### config.mk
export PLATFORM = ihp-sg13g2
export DESIGN_NAME = tlm_sb_rx_queue
export DESIGN_NICKNAME = d
export VERILOG_FILES = /design/src/rtl/tlm_sb_rx_queue.sv
export SDC_FILE = /design/constraint.sdc
export NUM_CORES = 1
export LEC_CHECK = 0
export ABC_CLOCK_PERIOD_IN_PS = 3500
export BUFFER_PORTS_ARGS = -buffer_cell sg13g2_buf_2
export CORE_ASPECT_RATIO = 1.1
export CORE_MARGIN = 35
export CORE_UTILIZATION = 66
export DETAILED_ROUTE_END_ITERATION = 16
export GPL_TIMING_DRIVEN = 0
export PLACE_DENSITY = 0.86
export SLEW_MARGIN = 5
export SYNTH_ARGS = -nofsm -noshare
export SYNTH_HDL_FRONTEND = slang
export SYNTH_SLANG_ARGS = --single-unit
### constraint.sdc
create_clock -name tlm_secondary_clock -period 3.5 [get_ports tlm_secondary_clock]
set_input_delay 0.7 -clock tlm_secondary_clock [delete_from_list [all_inputs] [get_ports tlm_secondary_clock]]
set_output_delay 0.7 -clock tlm_secondary_clock [all_outputs]
set_load 0.005 [all_outputs]
### src/rtl/tlm_sb_rx_queue.sv
// Sideband ingress queue: separate posted/non-posted flit FIFOs, store-and-forward message delivery, credit return.
// Optional overflow/protocol checking is enabled by defining TLM_SB_RX_OVF_CHK_EN.

module tlm_sb_rx_fifo #(
    parameter int DEPTH = 16
) (
    input  logic       clk,
    input  logic       rst_n,
    input  logic       push,
    input  logic [8:0] wdata,
    input  logic       pop,
    output logic [8:0] rdata,
    output logic       full,
    output logic       msg_avail
);
    localparam int AW = $clog2(DEPTH);
    localparam int PW = AW + 1;

    logic [PW-1:0] wr_ptr_q, wr_ptr_d;
    logic [PW-1:0] rd_ptr_q, rd_ptr_d;
    logic [PW-1:0] msg_cnt_q, msg_cnt_d;
    logic [8:0]    mem_q [DEPTH];

    assign rdata     = mem_q[rd_ptr_q[AW-1:0]];
    assign full      = (wr_ptr_q[AW] != rd_ptr_q[AW]) && (wr_ptr_q[AW-1:0] == rd_ptr_q[AW-1:0]);
    assign msg_avail = (msg_cnt_q != {PW{1'b0}});

    // Pointer and complete-message count next-state; bit 8 of a flit is its EOM marker.
    always_comb begin
        wr_ptr_d  = wr_ptr_q;
        rd_ptr_d  = rd_ptr_q;
        msg_cnt_d = msg_cnt_q;
        if (push) begin
            wr_ptr_d = wr_ptr_q + PW'(1);
        end else begin
            wr_ptr_d = wr_ptr_q;
        end
        if (pop) begin
            rd_ptr_d = rd_ptr_q + PW'(1);
        end else begin
            rd_ptr_d = rd_ptr_q;
        end
        case ({push & wdata[8], pop & rdata[8]})
            2'b10:   msg_cnt_d = msg_cnt_q + PW'(1);
            2'b01:   msg_cnt_d = msg_cnt_q - PW'(1);
            default: msg_cnt_d = msg_cnt_q;
        endcase
    end

    // Pointer and count registers.
    always_ff @(posedge clk or negedge rst_n) begin
        if (!rst_n) begin
            wr_ptr_q  <= {PW{1'b0}};
            rd_ptr_q  <= {PW{1'b0}};
            msg_cnt_q <= {PW{1'b0}};
        end else begin
            wr_ptr_q  <= wr_ptr_d;
            rd_ptr_q  <= rd_ptr_d;
            msg_cnt_q <= msg_cnt_d;
        end
    end

    // Flit storage; contents are don't-care until written, so no reset.
    always_ff @(posedge clk) begin
        if (push) begin
            mem_q[wr_ptr_q[AW-1:0]] <= wdata;
        end
    end
endmodule

`ifdef TLM_SB_RX_OVF_CHK_EN
module tlm_sb_rx_queue_chk (
    input logic clk,
    input logic rst_n,
    input logic viol
);
    // Flags fabric credit/protocol violations seen on the ingress side.
    always @(posedge clk) begin
        if (rst_n) begin
            assert (!viol) else $error("tlm_sb_rx_queue: sideband ingress protocol violation");
        end
    end
endmodule
`endif

module tlm_sb_rx_queue #(
    parameter int PC_DEPTH = 16,
    parameter int NP_DEPTH = 16
) (
    input  logic       tlm_secondary_clock,
    input  logic       tlm_secondary_reset,
    input  logic       sb2_tlm_pcput,
    input  logic       sb2_tlm_npput,
    input  logic       sb2_tlm_eom,
    input  logic [7:0] sb2_tlm_payload,
    output logic       tlm_sb2_pccup,
    output logic       tlm_sb2_npcup,
    output logic       rx_valid,
    output logic       rx_np,
    output logic [7:0] rx_data,
    output logic       rx_eom,
    input  logic       rx_ready,
    output logic       rx_ovf_err
);
    localparam int PC_PW = $clog2(PC_DEPTH) + 1;
    localparam int NP_PW = $clog2(NP_DEPTH) + 1;

    typedef enum logic [0:0] {
        ST_INIT = 1'b0,
        ST_RUN  = 1'b1
    } state_t;

    logic clk;
    logic rst_n;
    assign clk   = tlm_secondary_clock;
    assign rst_n = tlm_secondary_reset;

    state_t     state_q, state_d;
    logic [PC_PW-1:0] pc_init_q, pc_init_d, pc_pend_q, pc_pend_d;
    logic [NP_PW-1:0] np_init_q, np_init_d, np_pend_q, np_pend_d;
    logic       pccup_q, pccup_d, npcup_q, npcup_d;
    logic       lock_act_q, lock_act_d, lock_np_q, lock_np_d;

    logic       pc_push_s, np_push_s, pc_pop_s, np_pop_s;
    logic       pc_full_s, np_full_s, pc_avail_s, np_avail_s;
    logic [8:0] pc_head_s, np_head_s, head_s;
    logic       sel_np_s, valid_s, xfer_s;
    logic       pc_init_left_s, np_init_left_s;

    // A put into a full FIFO is dropped; with both puts high the NP flit is dropped.
    assign pc_push_s = sb2_tlm_pcput & ~pc_full_s;
    assign np_push_s = sb2_tlm_npput & ~sb2_tlm_pcput & ~np_full_s;

    tlm_sb_rx_fifo #(.DEPTH(PC_DEPTH)) u_pc_fifo (
        .clk       (clk),
        .rst_n     (rst_n),
        .push      (pc_push_s),
        .wdata     ({sb2_tlm_eom, sb2_tlm_payload}),
        .pop       (pc_pop_s),
        .rdata     (pc_head_s),
        .full      (pc_full_s),
        .msg_avail (pc_avail_s)
    );

    tlm_sb_rx_fifo #(.DEPTH(NP_DEPTH)) u_np_fifo (
        .clk       (clk),
        .rst_n     (rst_n),
        .push      (np_push_s),
        .wdata     ({sb2_tlm_eom, sb2_tlm_payload}),
        .pop       (np_pop_s),
        .rdata     (np_head_s),
        .full      (np_full_s),
        .msg_avail (np_avail_s)
    );

    // Queue selection: locked class wins; otherwise PC before NP at a message boundary.
    always_comb begin
        sel_np_s = 1'b0;
        if (lock_act_q) begin
            sel_np_s = lock_np_q;
        end else if (pc_avail_s) begin
            sel_np_s = 1'b0;
        end else if (np_avail_s) begin
            sel_np_s = 1'b1;
        end else begin
            sel_np_s = 1'b0;
        end
    end

    assign valid_s  = sel_np_s ? np_avail_s : pc_avail_s;
    assign head_s   = sel_np_s ? np_head_s : pc_head_s;
    assign xfer_s   = valid_s & rx_ready;
    assign pc_pop_s = xfer_s & ~sel_np_s;
    assign np_pop_s = xfer_s & sel_np_s;

    assign rx_valid = valid_s;
    assign rx_np    = valid_s & sel_np_s;
    assign rx_data  = valid_s ? head_s[7:0] : 8'h00;
    assign rx_eom   = valid_s & head_s[8];

    // The lock is taken as soon as a flit is presented so a stalled head stays stable.
    always_comb begin
        lock_act_d = lock_act_q;
        lock_np_d  = lock_np_q;
        if (xfer_s && head_s[8]) begin
            lock_act_d = 1'b0;
            lock_np_d  = 1'b0;
        end else if (valid_s) begin
            lock_act_d = 1'b1;
            lock_np_d  = sel_np_s;
        end else begin
            lock_act_d = lock_act_q;
            lock_np_d  = lock_np_q;
        end
    end

    // INIT hands out the full depth of credits, then waits for both classes to finish.
    always_comb begin
        state_d = state_q;
        case (state_q)
            ST_INIT: begin
                if ((pc_init_q == PC_PW'(PC_DEPTH)) && (np_init_q == NP_PW'(NP_DEPTH))) begin
                    state_d = ST_RUN;
                end else begin
                    state_d = ST_INIT;
                end
            end
            ST_RUN:  state_d = ST_RUN;
            default: state_d = ST_INIT;
        endcase
    end

    assign pc_init_left_s = (state_q == ST_INIT) && (pc_init_q != PC_PW'(PC_DEPTH));
    assign np_init_left_s = (state_q == ST_INIT) && (np_init_q != NP_PW'(NP_DEPTH));

    // Credit pulses; pop credits arriving while init credits still flow are banked and paid later.
    always_comb begin
        pc_init_d = pc_init_q;
        pc_pend_d = pc_pend_q;
        pccup_d   = 1'b0;
        np_init_d = np_init_q;
        np_pend_d = np_pend_q;
        npcup_d   = 1'b0;
        if (pc_init_left_s) begin
            pccup_d   = 1'b1;
            pc_init_d = pc_init_q + PC_PW'(1);
            pc_pend_d = pc_pend_q + PC_PW'(pc_pop_s);
        end else if (pc_pop_s || (pc_pend_q != {PC_PW{1'b0}})) begin
            pccup_d   = 1'b1;
            pc_pend_d = pc_pend_q + PC_PW'(pc_pop_s) - PC_PW'(1);
        end else begin
            pccup_d   = 1'b0;
        end
        if (np_init_left_s) begin
            npcup_d   = 1'b1;
            np_init_d = np_init_q + NP_PW'(1);
            np_pend_d = np_pend_q + NP_PW'(np_pop_s);
        end else if (np_pop_s || (np_pend_q != {NP_PW{1'b0}})) begin
            npcup_d   = 1'b1;
            np_pend_d = np_pend_q + NP_PW'(np_pop_s) - NP_PW'(1);
        end else begin
            npcup_d   = 1'b0;
        end
    end

    // Control registers.
    always_ff @(posedge clk or negedge rst_n) begin
        if (!rst_n) begin
            state_q    <= ST_INIT;
            pc_init_q  <= {PC_PW{1'b0}};
            pc_pend_q  <= {PC_PW{1'b0}};
            np_init_q  <= {NP_PW{1'b0}};
            np_pend_q  <= {NP_PW{1'b0}};
            pccup_q    <= 1'b0;
            npcup_q    <= 1'b0;
            lock_act_q <= 1'b0;
            lock_np_q  <= 1'b0;
        end else begin
            state_q    <= state_d;
            pc_init_q  <= pc_init_d;
            pc_pend_q  <= pc_pend_d;
            np_init_q  <= np_init_d;
            np_pend_q  <= np_pend_d;
            pccup_q    <= pccup_d;
            npcup_q    <= npcup_d;
            lock_act_q <= lock_act_d;
            lock_np_q  <= lock_np_d;
        end
    end

    assign tlm_sb2_pccup = pccup_q;
    assign tlm_sb2_npcup = npcup_q;

`ifdef TLM_SB_RX_OVF_CHK_EN
    logic ovf_q, ovf_d;
    logic viol_s;

    assign viol_s = (sb2_tlm_pcput & pc_full_s)
                  | (sb2_tlm_npput & ~sb2_tlm_pcput & np_full_s)
                  | (sb2_tlm_pcput & sb2_tlm_npput)
                  | (sb2_tlm_eom & ~sb2_tlm_pcput & ~sb2_tlm_npput);

    // Sticky error flag, cleared only by reset.
    always_comb begin
        ovf_d = ovf_q;
        if (viol_s) begin
            ovf_d = 1'b1;
        end else begin
            ovf_d = ovf_q;
        end
    end

    // Error flag register.
    always_ff @(posedge clk or negedge rst_n) begin
        if (!rst_n) begin
            ovf_q <= 1'b0;
        end else begin
            ovf_q <= ovf_d;
        end
    end

    assign rx_ovf_err = ovf_q;

    tlm_sb_rx_queue_chk u_chk (
        .clk   (clk),
        .rst_n (rst_n),
        .viol  (viol_s)
    );
`else
    assign rx_ovf_err = 1'b0;
`endif
endmodule
### After elaboration in Yosys (flattened, before gate mapping)

Memories as Yosys holds them, arrays and structs flattened.
Index checks and enable logic that the tools add are counted.

| word-level totals | value |
|---|---|
| flip-flop bits (word level) | 55 |
| bits in writable memories | 288 |
| input port bits | 14 |
| output and inout port bits | 14 |
| logic and storage cells | 103 |
| memories | 2 |

Memories:

| name | words | bits a word | read ports | clocked after Yosys merged registers in | wr ports | line | source |
|---|---|---|---|---|---|---|---|
| u_np_fifo.mem_q | 16 | 9 | 1 | 0 | 1 | 22 | `logic [8:0] mem_q [DEPTH];` |
| u_pc_fifo.mem_q | 16 | 9 | 1 | 0 | 1 | 22 |  |

| cells by class | value |
|---|---|
| add/sub/neg operators | 14 |
| equality and inequality tests | 12 |
| muxes and demuxes | 26 |
| bitwise operators | 17 |
| reductions and logical operators | 17 |

Operator list:

| kind | count |
|---|---|
| $add 5x1->5 const B | 8 |
| $mux 5 | 4 |
| $pmux 5 s2 | 2 |
| $reduce_bool 5->1 | 4 |
| $sub 5x1->5 const B | 4 |
| $mux 1 | 17 |
| $and 1x1->1 | 12 |
| $add 5x1->5 | 2 |
| $eq 5x5->1 const B | 2 |
| $ne 5x5->1 const B | 2 |
| $reduce_bool 2->1 | 5 |
| $mux 9 | 1 |
| $eq 4x4->1 | 2 |
| $mux 8 | 1 |
| $logic_and 1x1->1 | 6 |
| $not 1->1 | 5 |
| $eq 2x1->1 const B | 2 |
| $eq 2x2->1 const B | 2 |
| $logic_or 1x1->1 | 2 |
| $ne 1x1->1 | 2 |
| $pmux 1 s2 | 1 |

### Longest topological paths before layout

Gate-level depths: netlist (run 1).

| logic depth | value |
|---|---|
| depth after elaboration | 11 |
| depth in mapped cells | 9 |
| gate-level depth less buffers | 6 |

### Hierarchy

Synthesis (run 1) repeated with hierarchy kept, for this count alone.

| unflattened totals | value |
|---|---|
| cells, all modules | 1,173 |
| area total of the unflattened synthesis | 29,844.8 um2 |

By module, submodules not included:

| module | times used | cells each | area an instance (um2) | seq. area each (um2) |
|---|---|---|---|---|
| tlm_sb_rx_fifo (u_np_fifo) | 1 | 507 | 13,595.3 | 7,789.2 |
| tlm_sb_rx_fifo (u_pc_fifo) | 1 | 493 | 13,522.7 | 7,789.2 |
| tlm_sb_rx_queue | 1 | 173 | 2,726.8 | 1,224.7 |

### Least setup slack after synthesis (run 1)

OpenSTA, ideal clock, no wires.

| path | value |
|---|---|
| path kind | register to output |
| from | reg u_pc_fifo.rd_ptr_q[0] |
| to | out rx_data[0] |
| arrival | 1,207 ps |
| data required time | 2,800 ps |
| path slack | 1,593 ps |
| cell stages (with the launch flop) | 8 |
| path buffers | 3 |
| path through | dfrbpq_1 > buf_2 > buf_4 > buf_2 > mux4_1 > mux4_1 > nand2_1 > a21oi_1 |

| on the way | value |
|---|---|
| word-level cells in the longest chain between the ends | 3 |

RTL lines:

| item | line | source |
|---|---|---|
| from (decl) | 20 | `logic [PW-1:0] rd_ptr_q, rd_ptr_d;` |
| from (signal assigned) | 54 | `rd_ptr_q <= {PW{1'b0}};` |
| from (signal assigned) | 58 | `rd_ptr_q <= rd_ptr_d;` |
| $mem_v2 16x9 | n/a |  |
| $mux 9 | 171 | `assign head_s = sel_np_s ? np_head_s : pc_head_s;` |
| $mux 8 | 178 | `assign rx_data = valid_s ? head_s[7:0] : 8'h00;` |
| to (decl) | 100 | `output logic [7:0] rx_data,` |

No other way between the ends.

### Final worst setup path (run 1)

| path | value |
|---|---|
| from | reg u_pc_fifo.rd_ptr_q[0] |
| to | out rx_data[4] |

Same word-level chain as after synthesis.

==> results of run 1 <==
[logic make-up (layout without fill, tap and decap cells)]
kind of cell / after synthesis / in the layout
xor gates and xnor gates: 51 / 51
other: 2 / 289
muxes: 388 / 388
and+or+nand+nor: 178 / 178
buffers and inverters: 143 / 318
DFF: 343 / 343
AOI/OAI and AO/OA: 56 / 56
[layer usage]
metal	vias to the layer above	track usage	share of wire
Metal3	278	0.130	0.40
Metal1	5192	-	-
Metal2	4897	0.237	0.55
Metal5	-	0	0.00011
Metal4	4	0.00352	0.043
[layout make-up]
cell class / instances / area share
inverters: 21 / 0.00325
clock buffers: 57 / 0.0680
plain buffers: 122 / 0.0320
repair buffers: 117 / 0.0250
flip-flops and latches: 343 / 0.478
tie cells: 289 / 0.0597
multi-input cells: 673 / 0.334
clock inverters: 1 / 0.000155
[through the flow]
stage                     instance area (sq um)  setup WS, ns  hold WS [ns]  total power, mW
after floorplan                           31900          1.59         0.261             11.7
after global placement                    32000          1.01         0.274             12.7
after detailed placement                  32700         0.539         0.278             13.0
after CTS                                 35100         0.163         0.287             16.3
after global routing                      35100        0.0667         0.295             16.9
final                                     35100         0.167         0.279             16.3
[flip-flops by register name (all words and copies together) (netlist names)]
| name | cells |
|---|---|
| u_np_fifo.mem_q | 144 |
| u_pc_fifo.mem_q | 144 |
| np_init_q | 5 |
| np_pend_q | 5 |
| pc_init_q | 5 |
| pc_pend_q | 5 |
| u_np_fifo.msg_cnt_q | 5 |
| u_np_fifo.rd_ptr_q | 5 |
| u_np_fifo.wr_ptr_q | 5 |
| u_pc_fifo.msg_cnt_q | 5 |
| u_pc_fifo.rd_ptr_q | 5 |
| u_pc_fifo.wr_ptr_q | 5 |
| lock_act_q | 1 |
| lock_np_q | 1 |
| state_q | 1 |
| tlm_sb2_npcup | 1 |
| tlm_sb2_pccup | 1 |
[power breakdown]
part / total (mW) / switching [mW] / internal [mW]
clock: 3.29 / 1.12 / 2.17
combinational: 4.64 / 1.91 / 2.73
sequential: 8.41 / 0.645 / 7.76
[final timing paths]
path                                          end  depth (start not counted)  slack (ns)                  start
hold / removal                       pc_init_q[4]                          1        0.28           pc_init_q[4]
setup / recovery                       rx_data[4]                         10        0.17  u_pc_fifo.rd_ptr_q[0]
min in group asynchronous  u_pc_fifo.msg_cnt_q[4]                          1        0.57    tlm_secondary_reset
max in group asynchronous   u_pc_fifo.wr_ptr_q[0]                          4        2.08    tlm_secondary_reset
setup reg to reg            u_pc_fifo.rd_ptr_q[4]                          8        1.46  u_pc_fifo.rd_ptr_q[0]
hold reg to reg                      pc_init_q[4]                          1        0.28           pc_init_q[4]
[cell usage in the layout, fill, tap and decap left out, types with 3 or more instances in the layout]
master	netlist	layout
dfrbpq_1	343	343
mux2_1	299	299
tiehi	1	288
buf_1	63	164
mux4_1	89	89
buf_2	44	60
buf_16	1	49
nand2_1	41	41
xnor2_1	31	31
a21oi_1	30	30
nor2_1	28	28
inv_1	21	22
nand3_1	21	21
xor2_1	20	20
and2_1	19	19
nor3_1	15	15
buf_4	12	12
buf_8	2	11
o21ai_1	11	11
nand4_1	11	11
nor2b_1	10	10
nand2b_1	9	9
a22oi_1	5	5
nor4_1	4	4
a21oi_2	4	4
a21o_1	3	3
nor3_2	3	3
or4_1	3	3
nand3b_1	3	3
or2_1	3	3
[critical path, stage by stage, from the launching register on]
cell and delay [ns]:
dfrbpq_1 0.17, buf_2 0.12, buf_4 0.13, buf_1 0.33, buf_2 0.24, buf_1 0.42, mux4_1 0.34, mux4_1 0.23
nand2_1 0.07, a21oi_1 0.13, buf_2 0.12
==> results.yml, run 1 <==
clock_network:
  cts_resized: 0
  clock_latency_ns: 0.32
  ctsHoldBuffers: 0
  cts_sinks: 343
  clkTransAtPathRegs_ns: 0.03
  cts_tree: "done"
  post-cts-setup-buffers: 0
  clockBufferDepth: 3
  cts_buffers: 52
  clockRootBuffer: "buf_8"
  cts.htree.levels: 3
drt:
  drc: 0
  via_per_inst: 6.39
  wl_metal4_microns: 2410
  first_pass_iters: 4
  wl_microns: 55400
  wl_metal2_microns: 30700
  metal3_length_microns: 22200
  postRouteAntennaNets: 0
  first_iter_violations: 608
  wl_per_cell_microns: 34.1
  vias: 10400
synth:
  synth_comb_area_leader: "multiplexers"
  synth.avg_cell_area_sq_um: 25.7
  netlist_top_cells_area: "dfrbpq_1, mux2_1, mux4_1"
  ys_seq_area_frac: 0.564
  synth_flop_cell: "dfrbpq_1"
  synth-xor-area-share: 0.0249
  synthMuxAreaShare: 0.296
  synth_most_common_cell: "dfrbpq_1"
  yosys.area_share.simple: 0.0539
  syn_inst: 1161
  yosysWarnings: 1
  yosys.area.top_type: "dfrbpq_1"
  synth_area_sq_um: 29800
  synthTopCellsByCount: "dfrbpq_1, mux2_1, mux4_1"
  synth-seq-cells: 343
  synth_cell_types: 39
  synth_compound_area_frac: 0.0190
  yosysTopAreaCellShare: 0.564
timing:
  max-slew-margin-rel: 0.802
  worst_slew_pin_slew_ns: 0.497
  grt_setup_unrepaired: "false"
  setup_viol: 0
  totalNegativeSetupSlack_ns: 0
  timing.fmax_mhz: 300
  fin_crit_sh: 0.952
  fin_crit_ns: 3.33
  skew_ns: 0.00648
  finalMaxSlewViolations: 0
  hold_viol_final: 0
  drv_fanout: 0
placement:
  place_inst: 1565
  gp_congestion: 0.479
  io_buffers: 16
  dp_hpwl_microns: 40400
floorplan:
  well_tap_count: 0
  die_w_microns: 273
  placementRows: 58
  start_util: 0.672
  core_area_sq_um: 44300
  pin_count: 28
  die_y_microns: 293
  dieArea_sq_um: 79800
pwr:
  max-vdd-ir-drop_uv: 5750
  p_leak_nw: 869
  power_density_nw_per_um2: 465
finish:
  final_util: 0.793
  multi_input_comb_area_sq_um: 11700
  fillers: 1454
  final_cells: 1623
  seq_area_sq_um: 16800
  fin_nets: 1633
  layout-drive-gt1-share: 0.0887
  n_antenna_cell: 0
  area_delta_synth_final_pct: 18.0
critical_path:
  cp-end-kind: "primary output"
  arrival_ns: 2.63
  startpoint_type: "register"
  crit_required_ns: 2.80
  crit_type: "reg2out"
  crit_fanout: 8
grt:
  grt_pass1_wl_microns: 82600
  grt-ovfl-total: 0
  grt_max_degree: 9
  antenna_found_initial: 0
  grt.total_usage: 0.0899
  grt_pass1_vias: 10800
outcome:
  status: "complete, no violations"
run:
  drv_cap: 0
hold_path:
  hold_path_class: "reg2reg"
No activity file was read; power rests on OpenSTA's default activity.
==> inputs of run 2 (changes only) <==
ABC_CLOCK_PERIOD_IN_PS = 4200   (was 3500)
CORE_ASPECT_RATIO = 1.4   (was 1.1)
SYNTH_HIERARCHICAL = 1   (was unset)
clock period = 4.2 ns   (was 3.5 ns; I/O delays follow)
==> results.yml, run 2 <==
outcome:
  status: "complete, no violations"
clock_network:
  clock_latency_ns: 0.33
  cts_sinks: 343
  ctsHoldBuffers: 0
  cts_tree: "done"
  cts_buffers: 52
  cts.htree.levels: 3
  clockRootBuffer: "buf_8"
  post-cts-setup-buffers: 0
  cts_resized: 0
  clkTransAtPathRegs_ns: 0.03
  clockBufferDepth: 3
pwr:
  p_leak_nw: 841
  max-vdd-ir-drop_uv: 4710
  p_clk_frac: 0.206
  p_sw_frac: 0.221
  switching_power_mw: 2.94
  pwr-share-seq: 0.516
  pwr-share-comb: 0.278
  power_density_nw_per_um2: 379
  p_int_mw: 10.4
  total_power_mw: 13.3
drt:
  first_pass_iters: 4
  vias: 10300
  via_per_inst: 6.30
  postRouteAntennaNets: 0
  wl_microns: 53300
  wl_per_cell_microns: 32.7
  first_iter_violations: 569
  drc: 0
floorplan:
  die_w_microns: 250
  well_tap_count: 0
  start_util: 0.677
  pin_count: 28
  die_y_microns: 322
  dieArea_sq_um: 80300
  placementRows: 65
  core_area_sq_um: 44100
critical_path:
  crit_required_ns: 3.36
  slowest_stage: "buf_1"
  path_buf_inv: 7
  arrival_ns: 2.93
  crit_fanout: 8
  crit_type: "reg2out"
  startpoint: "u_np_fifo/rd_ptr_q[0]"
  startpoint_type: "register"
  cp-end-kind: "primary output"
  path_cells: "buf_16, buf_1, buf_8, buf_1, buf_4, buf_1, mux4_1, mux2_1, nand2_1, o21ai_1, nand2_1, a21oi_1, buf_2"
  crit_family: "buffers and inverters"
  crit_path_frequent_cell: "buf_1"
  max_stage_delay_ns: 0.39
  r2r_start: "u_np_fifo/rd_ptr_q[0]"
finish:
  final_common_cell: "dfrbpq_1"
  area_delta_synth_final_pct: 17.8
  layout-drive-gt1-share: 0.0915
  n_antenna_cell: 0
  final_cells: 1629
  fin_nets: 1639
  final_cell_mix: "dfrbpq_1, mux2_1, tiehi, buf_1, mux4_1"
  fillers: 1499
grt:
  antenna_found_initial: 0
  grt-ovfl-total: 0
  grt_pass1_wl_microns: 80200
  grt_max_degree: 9
  grt_pass1_vias: 10700
  grt.total_usage: 0.0865
synth:
  synthTopCellsByCount: "dfrbpq_1, mux2_1, mux4_1"
  syn_inst: 1173
  synth_most_common_cell: "dfrbpq_1"
  yosysWarnings: 5
  synth.avg_cell_area_sq_um: 25.4
  yosysTopAreaCellShare: 0.563
  netlist_top_cells_area: "dfrbpq_1, mux2_1, mux4_1"
  synth_cell_types: 40
  yosys.area.top_type: "dfrbpq_1"
  synth_area_sq_um: 29800
  synth-seq-cells: 343
  ys_seq_area_frac: 0.563
  synth_flop_cell: "dfrbpq_1"
run:
  drv_cap: 0
timing:
  drv_fanout: 0
  timing.fmax_mhz: 266
  max-slew-margin-rel: 0.796
  totalNegativeSetupSlack_ns: 0
  skew_ns: 0.00839
  hold_viol_final: 0
  setup_viol: 0
  fin_crit_sh: 0.897
  finalMaxSlewViolations: 0
  worst_slew_pin_slew_ns: 0.512
  fin_crit_ns: 3.77
  grt_setup_unrepaired: "false"
hold_path:
  hold_path_class: "reg2reg"
  worstHoldStart: "u_pc_fifo/rd_ptr_q[4]"
placement:
  io_buffers: 17
  gp_congestion: 0.475
  dp_hpwl_microns: 40500
  place_inst: 1571
-- run 2: cell types whose count changed after synthesis, moves of 6 or more --
cell	delta
mux2_1	+24
and2_1	-13
a21oi_1	-12
mux4_1	-12
buf_1	-10
buf_2	+9
inv_1	-8
nor2b_1	+8
or2_1	+8
nor3_1	+7
buf_4	-6
nor2_1	-6
-- run 2: kinds of logic (layout without fill, tap and decap cells) --
kind of cell | count (synthesis) | count (layout) | share of synthesized area
compound gates | 49 | 49 | 0.0167
xor+xnor | 55 | 55 | 0.0267
buf+inv | 131 | 301 | 0.0395
flops | 343 | 343 | 0.563
mux | 400 | 400 | 0.295
other cells | 3 | 289 | 0.000730
simple gates | 192 | 192 | 0.0586
-- run 2: cell type report --
class                      count  area (sq um)  share of cell area
multi-input combinational    696         11800               0.337
timing repair buffer         112           844              0.0240
buffer                       116          1090              0.0310
tie                          289          2100              0.0597
sequential                   343         16800               0.478
clock inverter                 1          5.44            0.000155
clock buffer                  57          2390              0.0680
inverter                      15          88.9             0.00253
-- run 2: per-layer routing --
layer	share of wire	wire, microns	GRT usage
Metal2	0.58	31000	0.236
Metal5	0.00015	8	0
Metal4	0.036	1910	0.00171
Metal3	0.38	20400	0.120
-- run 2: worst paths after layout --
check,to,slack (ns),depth (start not counted)
max,rx_data[4],0.43,13
min,u_pc_fifo/rd_ptr_q[4],0.29,1
max reg2reg,u_np_fifo/mem_q[2][6],0.96,16
min reg2reg,u_pc_fifo/rd_ptr_q[4],0.29,1
max in group asynchronous,u_pc_fifo/msg_cnt_q[4],2.77,4
min in group asynchronous,u_np_fifo/rd_ptr_q[1],1.00,3
-- run 2: through the flow --
step                utilization  instance area (sq um)  setup WS [ns]  hold WS, ns
floorplan                     -                  31900           2.20        0.258
global placement          0.727                  32100           1.57        0.271
detailed placement        0.743                  32800          0.775        0.274
CTS                       0.797                  35200          0.416        0.284
global route              0.797                  35200          0.285        0.294
finish                    0.797                  35200          0.434        0.287
-- run 2: power by group through the flow --
stage / Clock (mW) / Combinational [mW] / Sequential [mW]
final: 2.74 / 3.70 / 6.87
after global routing: 2.85 / 3.96 / 6.97
after CTS: 2.75 / 3.71 / 6.87
after detailed placement: 0 / 3.68 / 6.90
after global placement: 0 / 3.46 / 6.84
after floorplan: 0 / 2.82 / 6.71
==> inputs of run 3 (changes only) <==
SYNTH_HIERARCHICAL = unset   (was 1)
==> results.yml, run 3 (synthesized netlist as in run 1, its figures left out) <==
timing:
  finalMaxSlewViolations: 0
  grt_setup_unrepaired: "false"
  max-slew-margin-rel: 0.798
  setup_viol: 0
  totalNegativeSetupSlack_ns: 0
  worst_slew_pin_slew_ns: 0.506
  fin_crit_sh: 0.791
  timing.fmax_mhz: 301
  whs_ns: 0.285
  skew_ns: 0.0104
  drv_fanout: 0
  worst_slack_ns: 0.876
  hold_viol_final: 0
  fin_crit_ns: 3.32
drt:
  via_per_inst: 6.35
  first_pass_iters: 5
  wl_metal2_microns: 30700
  first_iter_violations: 522
  wl_per_cell_microns: 33.2
  wl_metal4_microns: 2410
  vias: 10300
  drc: 0
  postRouteAntennaNets: 0
  metal3_length_microns: 20900
  wl_microns: 53900
critical_path:
  max_stage_delay_ns: 0.40
  crit_family: "buffers and inverters"
  cp-end-kind: "primary output"
  slowest_stage: "buf_1"
  arrival_ns: 2.48
  path_cells: "buf_2, buf_1, buf_2, buf_1, mux4_1, mux4_1, nand2_1, a21oi_1, buf_2"
  crit_fanout: 8
  crit_type: "reg2out"
  crit_path_frequent_cell: "buf_2"
  startpoint_type: "register"
  path_buf_inv: 5
  crit_required_ns: 3.36
floorplan:
  pin_count: 28
  core_area_sq_um: 44000
  die_w_microns: 250
  placementRows: 65
  start_util: 0.677
  well_tap_count: 0
  dieArea_sq_um: 80200
  die_y_microns: 321
grt:
  grt_pass1_vias: 10800
  grt.total_usage: 0.0880
  grt_pass1_wl_microns: 81600
  use_metal2: 0.238
  top_usage_layer: "Metal2"
  grt_max_degree: 9
  grtUsagemetal4: 0.00321
  grt-ovfl-total: 0
  use_metal3: 0.123
  antenna_found_initial: 0
finish:
  layout-drive-gt1-share: 0.0886
  fin_nets: 1635
  n_antenna_cell: 0
  final_cell_mix: "dfrbpq_1, mux2_1, tiehi, buf_1, mux4_1"
  area_delta_synth_final_pct: 18.0
  final_common_cell: "dfrbpq_1"
  final_util: 0.799
pwr:
  power_density_nw_per_um2: 387
  max-vdd-ir-drop_uv: 4000
  p_leak_nw: 830
clock_network:
  clockBufferDepth: 3
  cts_sinks: 343
  cts_buffers: 52
  cts.htree.levels: 3
  cts_resized: 0
  cts_tree: "done"
  clkTransAtPathRegs_ns: 0.03
  clockRootBuffer: "buf_8"
  ctsHoldBuffers: 0
  clock_latency_ns: 0.32
  post-cts-setup-buffers: 0
placement:
  io_buffers: 16
  gp_congestion: 0.468
  dp_hpwl_microns: 40500
  post-place-ws_ns: 1.19
outcome:
  status: "complete, no violations"
hold_path:
  hold_path_class: "reg2reg"
run:
  drv_cap: 0
==> run 3: through the flow <==
| stage | power, mW | cells | instance area (sq um) |
|---|---|---|---|
| global route | 14.1 | 1625 | 35200 |
| detailed placement | 10.8 | 1567 | 32800 |
| global placement | 10.6 | 1464 | 32000 |
| finish | 13.6 | 1625 | 35200 |
| CTS | 13.6 | 1625 | 35200 |
| floorplan | 9.75 | 1448 | 31900 |
==> run 3: worst reg2reg max path, stage delays in order, from the launching register on <==
cell	delay, ns
dfrbpq_1	0.17
buf_2	0.07
buf_1	0.17
xor2_1	0.12
nor3_2	0.18
a21oi_2	0.17
and2_1	0.11
buf_2	0.09
nand3_1	0.05
buf_2	0.11
buf_1	0.37
mux2_1	0.26
==> run 3: area by class of cell <==
class | count | area, sq um
inverter | 21 | 114
sequential | 343 | 16800
clock buffer | 57 | 2390
clock inverter | 1 | 5.44
timing repair buffer | 119 | 893
buffer | 122 | 1120
multi-input combinational | 673 | 11700
tie | 289 | 2100
fill | 1493 | 8840
==> run 3: power by group <==
part           internal [mW]  total, mW  switching (mW)
registers               6.47       6.99           0.522
clock network           1.81       2.75           0.943
logic                   2.27       3.85            1.58
total                   10.6       13.6            3.05
==> run 3: final timing paths <==
kind,end,startpoint,depth (start not counted),slack (ns)
max,rx_data[4],u_np_fifo.rd_ptr_q[0],9,0.88
min,u_pc_fifo.wr_ptr_q[4],u_pc_fifo.wr_ptr_q[4],1,0.29
max reg2reg,u_np_fifo.mem_q[15][8],u_np_fifo.wr_ptr_q[2],11,2.22
min reg2reg,u_pc_fifo.wr_ptr_q[4],u_pc_fifo.wr_ptr_q[4],1,0.29
max in group asynchronous,pc_init_q[0],tlm_secondary_reset,5,2.71
min in group asynchronous,pc_init_q[3],tlm_secondary_reset,3,0.95
==> run 3: routing by layer <==
layer,part of all wire,vias to the layer above
Metal2,0.57,4814
Metal4,0.045,2
Metal3,0.39,298
Metal1,-,5200
Metal5,0.000037,-
